$ cat config.mk
export PLATFORM = ihp-sg13g2
export DESIGN_NAME = piso_stream_serializer
export DESIGN_NICKNAME = d
export VERILOG_FILES = /design/src/rtl/piso_stream_serializer.sv
export SDC_FILE = /design/constraint.sdc
export NUM_CORES = 1
export LEC_CHECK = 0
export BUFFER_PORTS_ARGS = -buffer_cell sg13g2_buf_4
export CAP_MARGIN = 20
export CORE_MARGIN = 24
export CORE_UTILIZATION = 36
export DETAILED_ROUTE_END_ITERATION = 12
export GPL_TIMING_DRIVEN = 1
export PLACE_DENSITY = 0.51
export REMOVE_ABC_BUFFERS = 1
export SYNTH_ARGS = -nofsm -noshare
export SYNTH_HDL_FRONTEND = slang
export SYNTH_SLANG_ARGS = --single-unit
$ cat constraint.sdc
create_clock -name clk -period 2.7 [get_ports clk]
set_input_delay 0.675 -clock clk [delete_from_list [all_inputs] [get_ports clk]]
set_output_delay 0.675 -clock clk [all_outputs]
set_load 0.03 [all_outputs]
$ cat src/rtl/piso_stream_serializer.sv
// Parallel-to-serial word shifter with start/end strobes; first bit appears one cycle after acceptance.
// One-word holding register keeps words back-to-back; din_ready drops only while that register is full.
module piso_stream_serializer #(
    parameter int WIDTH     = 8,
    parameter bit MSB_FIRST = 1'b0
) (
    input  logic             clk,
    input  logic             reset,
    input  logic [WIDTH-1:0] din,
    input  logic             din_valid,
    output logic             din_ready,
    output logic             dout,
    output logic             dout_valid,
    output logic             serial_start,
    output logic             serial_end,
    output logic             busy
);

    localparam int             CW       = $clog2(WIDTH);
    localparam logic [CW-1:0]  LAST_BIT = CW'(WIDTH - 1);

    typedef enum logic {
        ST_IDLE  = 1'b0,
        ST_SHIFT = 1'b1
    } state_t;

    state_t             r_state;
    logic [CW-1:0]      r_cnt;
    logic [WIDTH-1:0]   r_shift;
    logic [WIDTH-1:0]   r_hold;
    logic               r_hold_full;

    state_t             w_state_nxt;
    logic [CW-1:0]      w_cnt_nxt;
    logic [WIDTH-1:0]   w_shift_nxt;
    logic [WIDTH-1:0]   w_hold_nxt;
    logic               w_hold_full_nxt;

    logic               w_shifting;
    logic               w_last;
    logic               w_accept;
    logic [WIDTH-1:0]   w_shifted;

    assign w_shifting = (r_state == ST_SHIFT);
    assign w_last     = w_shifting && (r_cnt == LAST_BIT);
    assign din_ready  = !r_hold_full && !reset;
    assign w_accept   = din_valid && din_ready;

    // Register moves toward whichever end feeds dout.
    assign w_shifted  = MSB_FIRST ? {r_shift[WIDTH-2:0], 1'b0}
                                  : {1'b0, r_shift[WIDTH-1:1]};

    always_ff @(posedge clk) begin
        if (reset) begin
            r_state     <= ST_IDLE;
            r_cnt       <= '0;
            r_shift     <= '0;
            r_hold      <= '0;
            r_hold_full <= 1'b0;
        end else begin
            r_state     <= w_state_nxt;
            r_cnt       <= w_cnt_nxt;
            r_shift     <= w_shift_nxt;
            r_hold      <= w_hold_nxt;
            r_hold_full <= w_hold_full_nxt;
        end
    end

    always_comb begin
        w_state_nxt     = r_state;
        w_cnt_nxt       = r_cnt;
        w_shift_nxt     = r_shift;
        w_hold_nxt      = r_hold;
        w_hold_full_nxt = r_hold_full;

        case (r_state)
            ST_IDLE: begin
                if (w_accept) begin
                    w_state_nxt = ST_SHIFT;
                    w_shift_nxt = din;
                    w_cnt_nxt   = '0;
                end
            end
            ST_SHIFT: begin
                w_shift_nxt = w_shifted;
                w_cnt_nxt   = r_cnt + 1'b1;
                if (w_last) begin
                    w_cnt_nxt = '0;
                    // Held word has priority; a full holder also blocks new accepts.
                    if (r_hold_full) begin
                        w_shift_nxt     = r_hold;
                        w_hold_full_nxt = 1'b0;
                    end else if (w_accept) begin
                        w_shift_nxt = din;
                    end else begin
                        w_state_nxt = ST_IDLE;
                    end
                end else if (w_accept) begin
                    w_hold_nxt      = din;
                    w_hold_full_nxt = 1'b1;
                end
            end
            default: begin
                w_state_nxt = ST_IDLE;
            end
        endcase
    end

    assign dout         = w_shifting && (MSB_FIRST ? r_shift[WIDTH-1] : r_shift[0]);
    assign dout_valid   = w_shifting;
    assign serial_start = w_shifting && (r_cnt == '0);
    assign serial_end   = w_last;
    assign busy         = w_shifting || r_hold_full;

endmodule

## Word level (Yosys, flattened, before mapping)

Index checks and enable logic that the tools add are counted.

- Flip-flop bits (word level): 21
- Bits of input ports: 11
- Logic and storage cells: 36

- Add/sub/neg operators: 1
- Eq/ne operators: 2
- Muxes and demuxes: 14
- Bitwise gates (word level): 2
- Reduce and logical (&&, ||, !) cells: 12

Operators with widths:

| operator | count |
|---|---|
| $mux W8 | 4 |
| $pmux W8 S2 | 1 |
| $mux W3 | 2 |
| $pmux W3 S2 | 1 |
| $logic_and A1 B1 Y1 | 5 |
| $mux W1 | 5 |
| $add A3 B1 Y3 const B | 1 |
| $eq A3 B3 Y1 const B | 1 |
| $logic_not A3 Y1 | 1 |
| $reduce_and A3 Y1 | 1 |
| $logic_not A1 Y1 | 2 |
| $ne A2 B2 Y1 const B | 1 |
| $not A1 Y1 | 2 |
| $pmux W1 S2 | 1 |
| $reduce_and A2 Y1 | 1 |
| $reduce_bool A2 Y1 | 1 |
| $logic_or A1 B1 Y1 | 1 |

## Depth between registers and ports, before layout

Gate-level depths: netlist (run 1).

- Depth after elaboration: 7
- Depth in mapped cells: 6
- Mapped depth without buffers: 4

## Worst setup path before layout (run 1)

OpenSTA, ideal clock, no wires.

- Path type: reg-to-output
- Start point: reg r_state (netlist: dout_valid)
- End point: out serial_start
- Arrival: 891 ps
- Required time: 2025 ps
- Setup slack: 1134 ps
- Stages on the path, launching flop included: 4
- Path buffers: 1
- Cells stage by stage: dfrbpq_1 -> inv_1 -> buf_4 -> nor4_1

- Cells in the longest elaborated chain, start to end: 1

RTL lines:

| item | RTL line | text |
|---|---|---|
| start, declared | 27 | `state_t r_state;` |
| start signal, assigned | 61 | `r_state <= w_state_nxt;` |
| $logic_and A1 B1 Y1 | 111 | `assign serial_start = w_shifting && (r_cnt == '0);` |
| end, declared | 14 | `output logic serial_start,` |

No other way between the ends.

## Final worst setup path (run 1)

- Start point: in reset
- End point: out din_ready

- Cells in the longest elaborated chain, start to end: 2

RTL lines:

| item | RTL line | text |
|---|---|---|
| start, declared | 8 | `input logic reset,` |
| $logic_not A1 Y1 | 46 | `assign din_ready = !r_hold_full && !reset;` |
| $logic_and A1 B1 Y1 | 46 |  |
| end, declared | 11 | `output logic din_ready,` |

No other way between the ends.

==> results of run 1 <==
cell usage after synthesis (3+ instances only):
library cell | number | area, sq um
a21oi_1 | 26 | 236
dfrbpq_1 | 21 | 1030
nand2_1 | 18 | 131
o21ai_1 | 14 | 127
inv_1 | 13 | 70.8
mux2_1 | 11 | 200
buf_2 | 5 | 45.4
a221oi_1 | 4 | 58.1
buf_4 | 4 | 58.1
nand2b_1 | 4 | 36.3
a22oi_1 | 3 | 32.5
and2_1 | 3 | 27.2
nand4_1 | 3 | 32.7
nor2_1 | 3 | 21.8
placed cells by master, fill, tap and decap left out:
cell type,synthesis,final
nor4_2,1,1
mux2_1,11,11
nor2b_1,2,2
nand2_1,18,18
nor4_1,1,1
nand3b_1,2,2
and4_1,1,1
tiehi,1,21
nor2_2,1,1
and2_1,3,3
a221oi_1,4,4
buf_1,2,10
a21oi_1,26,26
nand4_1,3,3
a22oi_1,3,3
dfrbpq_1,21,21
o21ai_1,14,14
buf_4,4,21
or2_1,1,1
nor2_1,3,3
nand3_1,2,2
nand2b_1,4,4
and3_1,1,1
or3_1,1,1
inv_1,13,16
nor3_1,1,1
metrics by stage:
stage          worst slack [ns]  total power, uW  cells  utilization (%)  instance area, sq um
3_5_place_dp              0.857              534    184             43.5                  2620
2_1_floorplan             0.965              499    158                -                  2320
6_report                  0.847              676    192             45.0                  2710
4_1_cts                   0.854              683    192             45.0                  2710
3_3_place_gp              0.870              534    184             43.5                  2620
5_1_grt                   0.801              705    192             45.0                  2710
metal layers:
metal   track usage, %  up-vias
Metal5               0        -
Metal4               0        0
Metal3            6.39       29
Metal2            10.2      507
Metal1               -      602
kinds of logic (layout without fill, tap and decap cells):
logic type             Yosys count  after routing  share of synthesized area [%]
AO/OA/AOI/OAI                   47             47                           19.8
buffers and inverters           24             47                           8.24
flip-flops                      21             21                           44.9
multiplexers                    11             11                           8.72
other                            1             21                          0.317
AND/OR/NAND/NOR                 45             45                           18.0
state kept, by name (all words and copies together), names as in the netlist:
name / cells
r_hold: 8
r_shift: 8
r_cnt: 3
dout_valid: 1
r_hold_full: 1
worst paths after layout:
check / slack (ns) / endpoint / start / cells after the start
max: 0.85 / din_ready / reset / 4
max reg2reg: 1.46 / r_hold[5] / r_hold_full / 5
min reg2reg: 0.30 / r_hold[6] / r_hold[6] / 2
min: 0.30 / r_hold[6] / r_hold[6] / 2
where the power goes:
part           internal (uW)  switching, uW  total (uW)
combinational           36.4           45.0        81.5
sequential               440           7.59         447
clock                   71.7           75.5         147
worst max-delay path: stages:
cell	delay, ns
buf_4	0.07
buf_1	0.13
nor2_2	0.14
buf_4	0.15
final cells by class:
class                   instances  area share [%]
clock buffers                   5            2.68
clock inverters                 3           0.602
inverters                      13            2.61
multi-input cells             103            39.3
flip-flops and latches         21            38.0
tie cells                      21            5.62
repair buffers                 26            11.2
==> results.json, run 1 <==
{
  "outcome": "finished clean",
  "cts_tree": "built",
  "h-tree-depth": 2,
  "drt-metal2-wl_um": 2370,
  "startpoint_type": "input port",
  "ant_nets": 0,
  "grt_use_total_pct": 4.04,
  "layout_min_cycle_time_ns": 1.85,
  "antenna_found_initial": 0,
  "diodes": 0,
  "cts_made_buffers": 5,
  "peakVddDrop_mv": 2.70,
  "cts_setup_buffers": 0,
  "grt_pass1_vias": 1163,
  "wl_metal3_um": 1890,
  "start_util_pct": 38.0,
  "die_h_um": 128,
  "regArea_sq_um": 1030,
  "final-setup-viol-count": 0,
  "cap_violations": 0,
  "vias": 1138,
  "port_buffers": 16,
  "rsz0062_at_grt": "false",
  "yosysWarnings": 1,
  "cts_hold_buf": 0,
  "drive_above_1_share_pct": 12.0,
  "drt_first_pass_iters": 4,
  "finalMaxSlewViolations": 0,
  "ys_dominant_reg_cell": "dfrbpq_1",
  "hold_violations": 0,
  "tns_ns": 0,
  "nFillCells": 378,
  "clk_pin_slew_worst_paths_ns": 0.05,
  "taps": 0,
  "p_leak_uw": 0.217,
  "gp_congestion": 0.448,
  "synth.distinct_cells": 27,
  "crit_fanout": 7,
  "wl_um": 4370,
  "crit_type": "in -> out",
  "nets": 202,
  "power_density_nw_per_um2": 249,
  "core_sq_um": 6020,
  "fmax_mhz": 540,
  "area_growth_pct": 18.4,
  "timing.hold.ws_ns": 0.303,
  "maxSlewHeadroom_pct": 82.0,
  "dp_hpwl_um": 3380,
  "ctsResizeCount": 0,
  "grt_pass1_wl_um": 7260,
  "cts_num_sinks": 21,
  "grt_start_max_net_pins": 9,
  "cts-root-buf": "buf_4",
  "fanout_violations": 0,
  "multi_input_area_sq_um": 1070,
  "hold_class": "reg -> reg",
  "io_pins": 17,
  "cp_data_required_time_ns": 2.03,
  "clk_latency_ns": 0.19,
  "worst_slew_pin_slew_ns": 0.450,
  "rows": 20,
  "overflow": 0,
  "route.detailed.drc": 0,
  "wire_per_inst_um": 22.8,
  "dieArea_sq_um": 16300,
  "metal4WireLength_um": 104,
  "end_kind": "output pin",
  "fin_crit_sh_pct": 68.6,
  "seq_area_frac_synth_pct": 44.9,
  "highest_layer": "Metal4",
  "syn_inst": 149,
  "vias_per_cell": 5.93,
  "syn-mean-instance-area_sq_um": 15.4,
  "drtIter0Drc": 66,
  "clock_tree.buffer_depth": 2,
  "die_w_um": 128,
  "ys_ff_latch": 21,
  "arrival_ns": 1.18,
  "syn_area_sq_um": 2290,
  "finClkSkew_ns": 0.00633
}
(Power assumes the default switching activity.)
==> inputs of run 2 (changes only) <==
--- a/config.mk
+++ b/config.mk
@@ -5,6 +5,7 @@
 export SDC_FILE = /design/constraint.sdc
 export NUM_CORES = 1
 export LEC_CHECK = 0
+export ABC_AREA = 1
 export BUFFER_PORTS_ARGS = -buffer_cell sg13g2_buf_4
 export CAP_MARGIN = 20
 export CORE_MARGIN = 24
==> constraint.sdc (replaced) <==
create_clock -name clk -period 1.91 [get_ports clk]
set_input_delay 0.4775 -clock clk [delete_from_list [all_inputs] [get_ports clk]]
set_output_delay 0.4775 -clock clk [all_outputs]
set_load 0.03 [all_outputs]
==> results.json, run 2 <==
{
  "outcome": "finished clean",
  "drt_first_pass_iters": 4,
  "fmax_mhz": 656,
  "tns_ns": 0,
  "final_common_cell": "inv_1",
  "peakVddDrop_mv": 1.61,
  "dieArea_sq_um": 16200,
  "finalMaxSlewViolations": 0,
  "synth.distinct_cells": 22,
  "clk_latency_ns": 0.19,
  "place_ws_ns": 0.441,
  "cts_made_buffers": 5,
  "diodes": 0,
  "syn_inst": 163,
  "vias": 1153,
  "route.detailed.drc": 0,
  "cts_setup_buffers": 0,
  "end_kind": "output pin",
  "nets": 218,
  "drtIter0Drc": 102,
  "core_sq_um": 5990,
  "synth_top_area_cell": "dfrbpq_1",
  "layout_min_cycle_time_ns": 1.52,
  "rsz0062_at_grt": "false",
  "worst_hold_startpoint": "r_hold[7]",
  "start_util_pct": 38.0,
  "final_cell_mix": "inv_1, a21oi_1, nand2_1",
  "final-setup-viol-count": 0,
  "crit_type": "reg -> out",
  "ys_dominant_reg_cell": "dfrbpq_1",
  "worst_slew_pin_slew_ns": 0.315,
  "cap_violations": 0,
  "wl_um": 4670,
  "overflow": 0,
  "cts-root-buf": "buf_4",
  "synth.top_cell.area_share_pct": 45.3,
  "slowest_stage": "dfrbpq_1",
  "synth_common_cells": "a21oi_1, nand2_1, dfrbpq_1, inv_1, o21ai_1",
  "crit_chain": "nand2_2, nor2_2, nand2_2, inv_1, buf_4",
  "crit_fanout": 5,
  "yosysWarnings": 1,
  "crit_path_frequent_cell": "nand2_2",
  "die_h_um": 127,
  "fanout_violations": 0,
  "syn-mean-instance-area_sq_um": 13.9,
  "finClkSkew_ns": 0.00227,
  "grt_pass1_vias": 1220,
  "hold_violations": 0,
  "ant_nets": 0,
  "taps": 0,
  "power_density_nw_per_um2": 351,
  "r2r_slack_ns": 0.64,
  "seq_area_frac_synth_pct": 45.3,
  "cp_data_required_time_ns": 1.43,
  "r2r_start": "dout_valid",
  "maxSlewHeadroom_pct": 87.5,
  "fin_crit_sh_pct": 79.8,
  "crit_start": "r_cnt[0]",
  "cts_tree": "built",
  "cts_num_sinks": 21,
  "clk_pin_slew_worst_paths_ns": 0.05,
  "startpoint_type": "flip-flop",
  "grt_use_total_pct": 4.33,
  "drive_above_1_share_pct": 17.3,
  "timing.hold.ws_ns": 0.295,
  "synthTopCellsByArea": "dfrbpq_1, a21oi_1, nand2_1",
  "dp_hpwl_um": 3680,
  "io_pins": 17,
  "gp_congestion": 0.499,
  "ctsResizeCount": 0,
  "synth.most_common_cell": "a21oi_1",
  "h-tree-depth": 2,
  "top_regs": "r_hold: 8 flops, r_shift: 8 flops, r_cnt: 3 flops",
  "rows": 20,
  "fin_ws_ns": 0.386,
  "grt_pass1_wl_um": 7620,
  "ys_ff_latch": 21,
  "clock_tree.buffer_depth": 2,
  "slowest_delay_ns": 0.23,
  "p_leak_uw": 0.211,
  "syn_area_sq_um": 2270,
  "grt_start_max_net_pins": 9,
  "power_uw": 947,
  "area_growth_pct": 18.5,
  "arrival_ns": 1.05,
  "vias_per_cell": 5.54,
  "wire_per_inst_um": 22.5,
  "antenna_found_initial": 0,
  "hold_class": "reg -> reg",
  "cts_hold_buf": 0,
  "port_buffers": 16,
  "die_w_um": 127
}
-- run 2: logic make-up (layout without fill, tap and decap cells) --
group                  count (synthesis)  count (layout)  share of synthesized area [%]
AND/OR/NAND/NOR                       59              59                           22.1
buffers and inverters                 31              56                           10.7
other                                  1              21                          0.319
flip-flops                            21              21                           45.3
AO/OA/AOI/OAI                         51              51                           21.6
-- run 2: path summary, 6_finish.rpt --
kind | to | cells past startpoint
setup reg to reg | r_shift[1] | 7
hold / removal | r_hold[7] | 2
hold reg to reg | r_hold[7] | 2
setup / recovery | serial_end | 5
-- run 2: report_power, final --
group / internal [uW] / switching [uW] / total, uW
combinational: 41.8 / 65.6 / 107
clock: 101 / 107 / 208
sequential: 620 / 11.1 / 631
total: 763 / 183 / 947
-- run 2: metrics by stage --
step                      util [%]  std cells  area [sq um]
after global placement        43.5        200          2610
final                         45.0        208          2690
after CTS                     45.0        208          2690
after floorplan                  -        175          2310
after global routing          45.0        208          2690
after detailed placement      43.5        200          2610
-- run 2: worst max-delay path, delay by kind of cell, from the launching register on --
kind          cells  cell delay (ns)
flops             1             0.23
simple gates      3             0.32
buf+inv           2             0.31
-- run 2: routing by layer --
metal	wire [um]	GRT usage [%]
Metal2	2440	10.9
Metal3	2090	6.92
Metal4	134	0
Metal5	0	0
-- run 2: cell type report --
| class | instances | area, sq um |
|---|---|---|
| Clock inverter | 3 | 16.3 |
| Fill cell | 403 | 3290 |
| Multi-Input combinational cell | 110 | 994 |
| Timing Repair Buffer | 25 | 298 |
| Inverter | 23 | 132 |
| Tie cell | 21 | 152 |
| Sequential cell | 21 | 1030 |
| Clock buffer | 5 | 72.6 |
==> inputs of run 3 (changes only) <==
--- a/config.mk
+++ b/config.mk
@@ -5,7 +5,7 @@
 export SDC_FILE = /design/constraint.sdc
 export NUM_CORES = 1
 export LEC_CHECK = 0
-export ABC_AREA = 1
+export ABC_AREA = 0
 export BUFFER_PORTS_ARGS = -buffer_cell sg13g2_buf_4
 export CAP_MARGIN = 20
 export CORE_MARGIN = 24
==> constraint.sdc (replaced) <==
create_clock -name clk -period 1.5 [get_ports clk]
set_input_delay 0.375 -clock clk [delete_from_list [all_inputs] [get_ports clk]]
set_output_delay 0.375 -clock clk [all_outputs]
set_load 0.03 [all_outputs]
==> results.json, run 3 (synthesis gave the netlist of run 1 again) <==
{
  "outcome": "finished clean",
  "final-setup-viol-count": 0,
  "diodes": 0,
  "die_h_um": 128,
  "p_seq_share_pct": 66.0,
  "clk_pin_slew_worst_paths_ns": 0.05,
  "cts-root-buf": "buf_4",
  "peakVddDrop_mv": 2.55,
  "worst_slew_pin_slew_ns": 0.343,
  "path_depth": 4,
  "nFillCells": 382,
  "dp_cells": 189,
  "ctsResizeCount": 0,
  "crit_chain": "nand4_1, buf_1, inv_1, buf_4",
  "grt_pass1_wl_um": 7230,
  "finClkSkew_ns": 0.00330,
  "port_buffers": 16,
  "worst-path-buf-inv": 3,
  "final_cells": 197,
  "ant_nets": 0,
  "arrival_ns": 0.88,
  "wl_metal3_um": 1880,
  "clockPowerShare_pct": 22.0,
  "cts_setup_buffers": 0,
  "cts_hold_buf": 0,
  "drt-metal2-wl_um": 2500,
  "overflow": 0,
  "holdPathStages": 2,
  "switchingPower_uw": 236,
  "crit_type": "reg -> out",
  "final_cell_mix": "a21oi_1, buf_4, dfrbpq_1, tiehi, nand2_1",
  "maxSlewHeadroom_pct": 86.3,
  "rsz0062_at_grt": "false",
  "area_growth_pct": 20.0,
  "end_kind": "output pin",
  "power_density_nw_per_um2": 445,
  "io_pins": 17,
  "clock_tree.buffer_depth": 2,
  "rows": 20,
  "cap_violations": 0,
  "grt_pass1_vias": 1137,
  "slowest_delay_ns": 0.26,
  "nets": 207,
  "gp_congestion": 0.448,
  "grt_start_max_net_pins": 9,
  "vias_per_cell": 5.61,
  "finalMaxSlewViolations": 0,
  "tns_ns": 0,
  "slowest_stage": "dfrbpq_1",
  "startpoint_type": "flip-flop",
  "power_frac_comb_pct": 12.0,
  "p_leak_uw": 0.213,
  "wl_um": 4450,
  "h-tree-depth": 2,
  "cts_tree": "built",
  "die_w_um": 128,
  "drive_above_1_share_pct": 11.7,
  "drt_first_pass_iters": 4,
  "wire_per_inst_um": 22.6,
  "fanout_violations": 0,
  "dp_hpwl_um": 3540,
  "hold_class": "reg -> reg",
  "swShare_pct": 19.3,
  "fin_crit_sh_pct": 83.9,
  "core_sq_um": 6020,
  "taps": 0,
  "start_util_pct": 38.0,
  "cts_made_buffers": 5,
  "cp_data_required_time_ns": 1.12,
  "fmax_mhz": 794,
  "hold_violations": 0,
  "metal4WireLength_um": 67,
  "p_int_uw": 987,
  "route.detailed.drc": 0,
  "layout_min_cycle_time_ns": 1.26,
  "cts_num_sinks": 21,
  "crit_fanout": 8,
  "antenna_found_initial": 0,
  "vias": 1105,
  "critPathTopFamily": "buffers and inverters",
  "top_regs": "r_hold: 8 flops, r_shift: 8 flops, r_cnt: 3 flops",
  "r2r_cells": 5,
  "final_common_cell": "a21oi_1",
  "grt_use_total_pct": 4.05,
  "drtIter0Drc": 55,
  "clk_latency_ns": 0.20,
  "dieArea_sq_um": 16300
}
==> run 3: power by group through the flow <==
| stage | combinational (uW) | sequential (uW) | clock, uW |
|---|---|---|---|
| floorplan | 80.0 | 818 | 0 |
| global placement | 144 | 817 | 0 |
| detailed placement | 146 | 817 | 0 |
| CTS | 147 | 807 | 279 |
| global route | 162 | 809 | 301 |
| finish | 146 | 807 | 269 |
==> run 3: final cells by class <==
type / instances / area (sq um) / area share (%)
inverters: 13 / 70.8 / 2.58
clock inverters: 3 / 16.3 / 0.594
multi-input cells: 103 / 1070 / 38.8
repair buffers: 31 / 341 / 12.4
clock buffers: 5 / 72.6 / 2.64
flip-flops and latches: 21 / 1030 / 37.5
tie cells: 21 / 152 / 5.55
==> run 3: metal layers <==
metal | global-route usage (%) | vias to the layer above | share of wire, %
Metal1 | - | 609 | -
Metal5 | 0 | - | 0
Metal2 | 10.8 | 478 | 56
Metal4 | 0 | 0 | 1.5
Metal3 | 5.99 | 18 | 42
==> run 3: final timing paths <==
kind | from | slack, ns | to
worst max-delay path | r_cnt[0] | 0.24 | serial_end
worst min-delay path | r_hold[3] | 0.30 | r_hold[3]
worst max register to register | r_cnt[0] | 0.31 | r_hold[4]
worst min register to register | r_hold[3] | 0.30 | r_hold[3]
==> run 3: worst reg2reg max path, delay by kind of cell (launching register included) <==
kind                   cells  stage delay [ns]
and+or+nand+nor            3             0.59
DFF                        1             0.26
buffers and inverters      1             0.14
AOI/OAI and AO/OA          1             0.08
==> run 3: per-stage QoR <==
step | power [uW] | utilization (%) | area (sq um) | hold slack, ns | setup WS, ns
3_3_place_gp | 961 | 44.1 | 2660 | 0.289 | 0.273
6_report | 1220 | 45.6 | 2750 | 0.303 | 0.241
3_5_place_dp | 964 | 44.1 | 2660 | 0.295 | 0.257
5_1_grt | 1270 | 45.6 | 2750 | 0.326 | 0.157
2_1_floorplan | 898 | - | 2320 | 0.271 | 0.0652
4_1_cts | 1230 | 45.6 | 2750 | 0.308 | 0.229
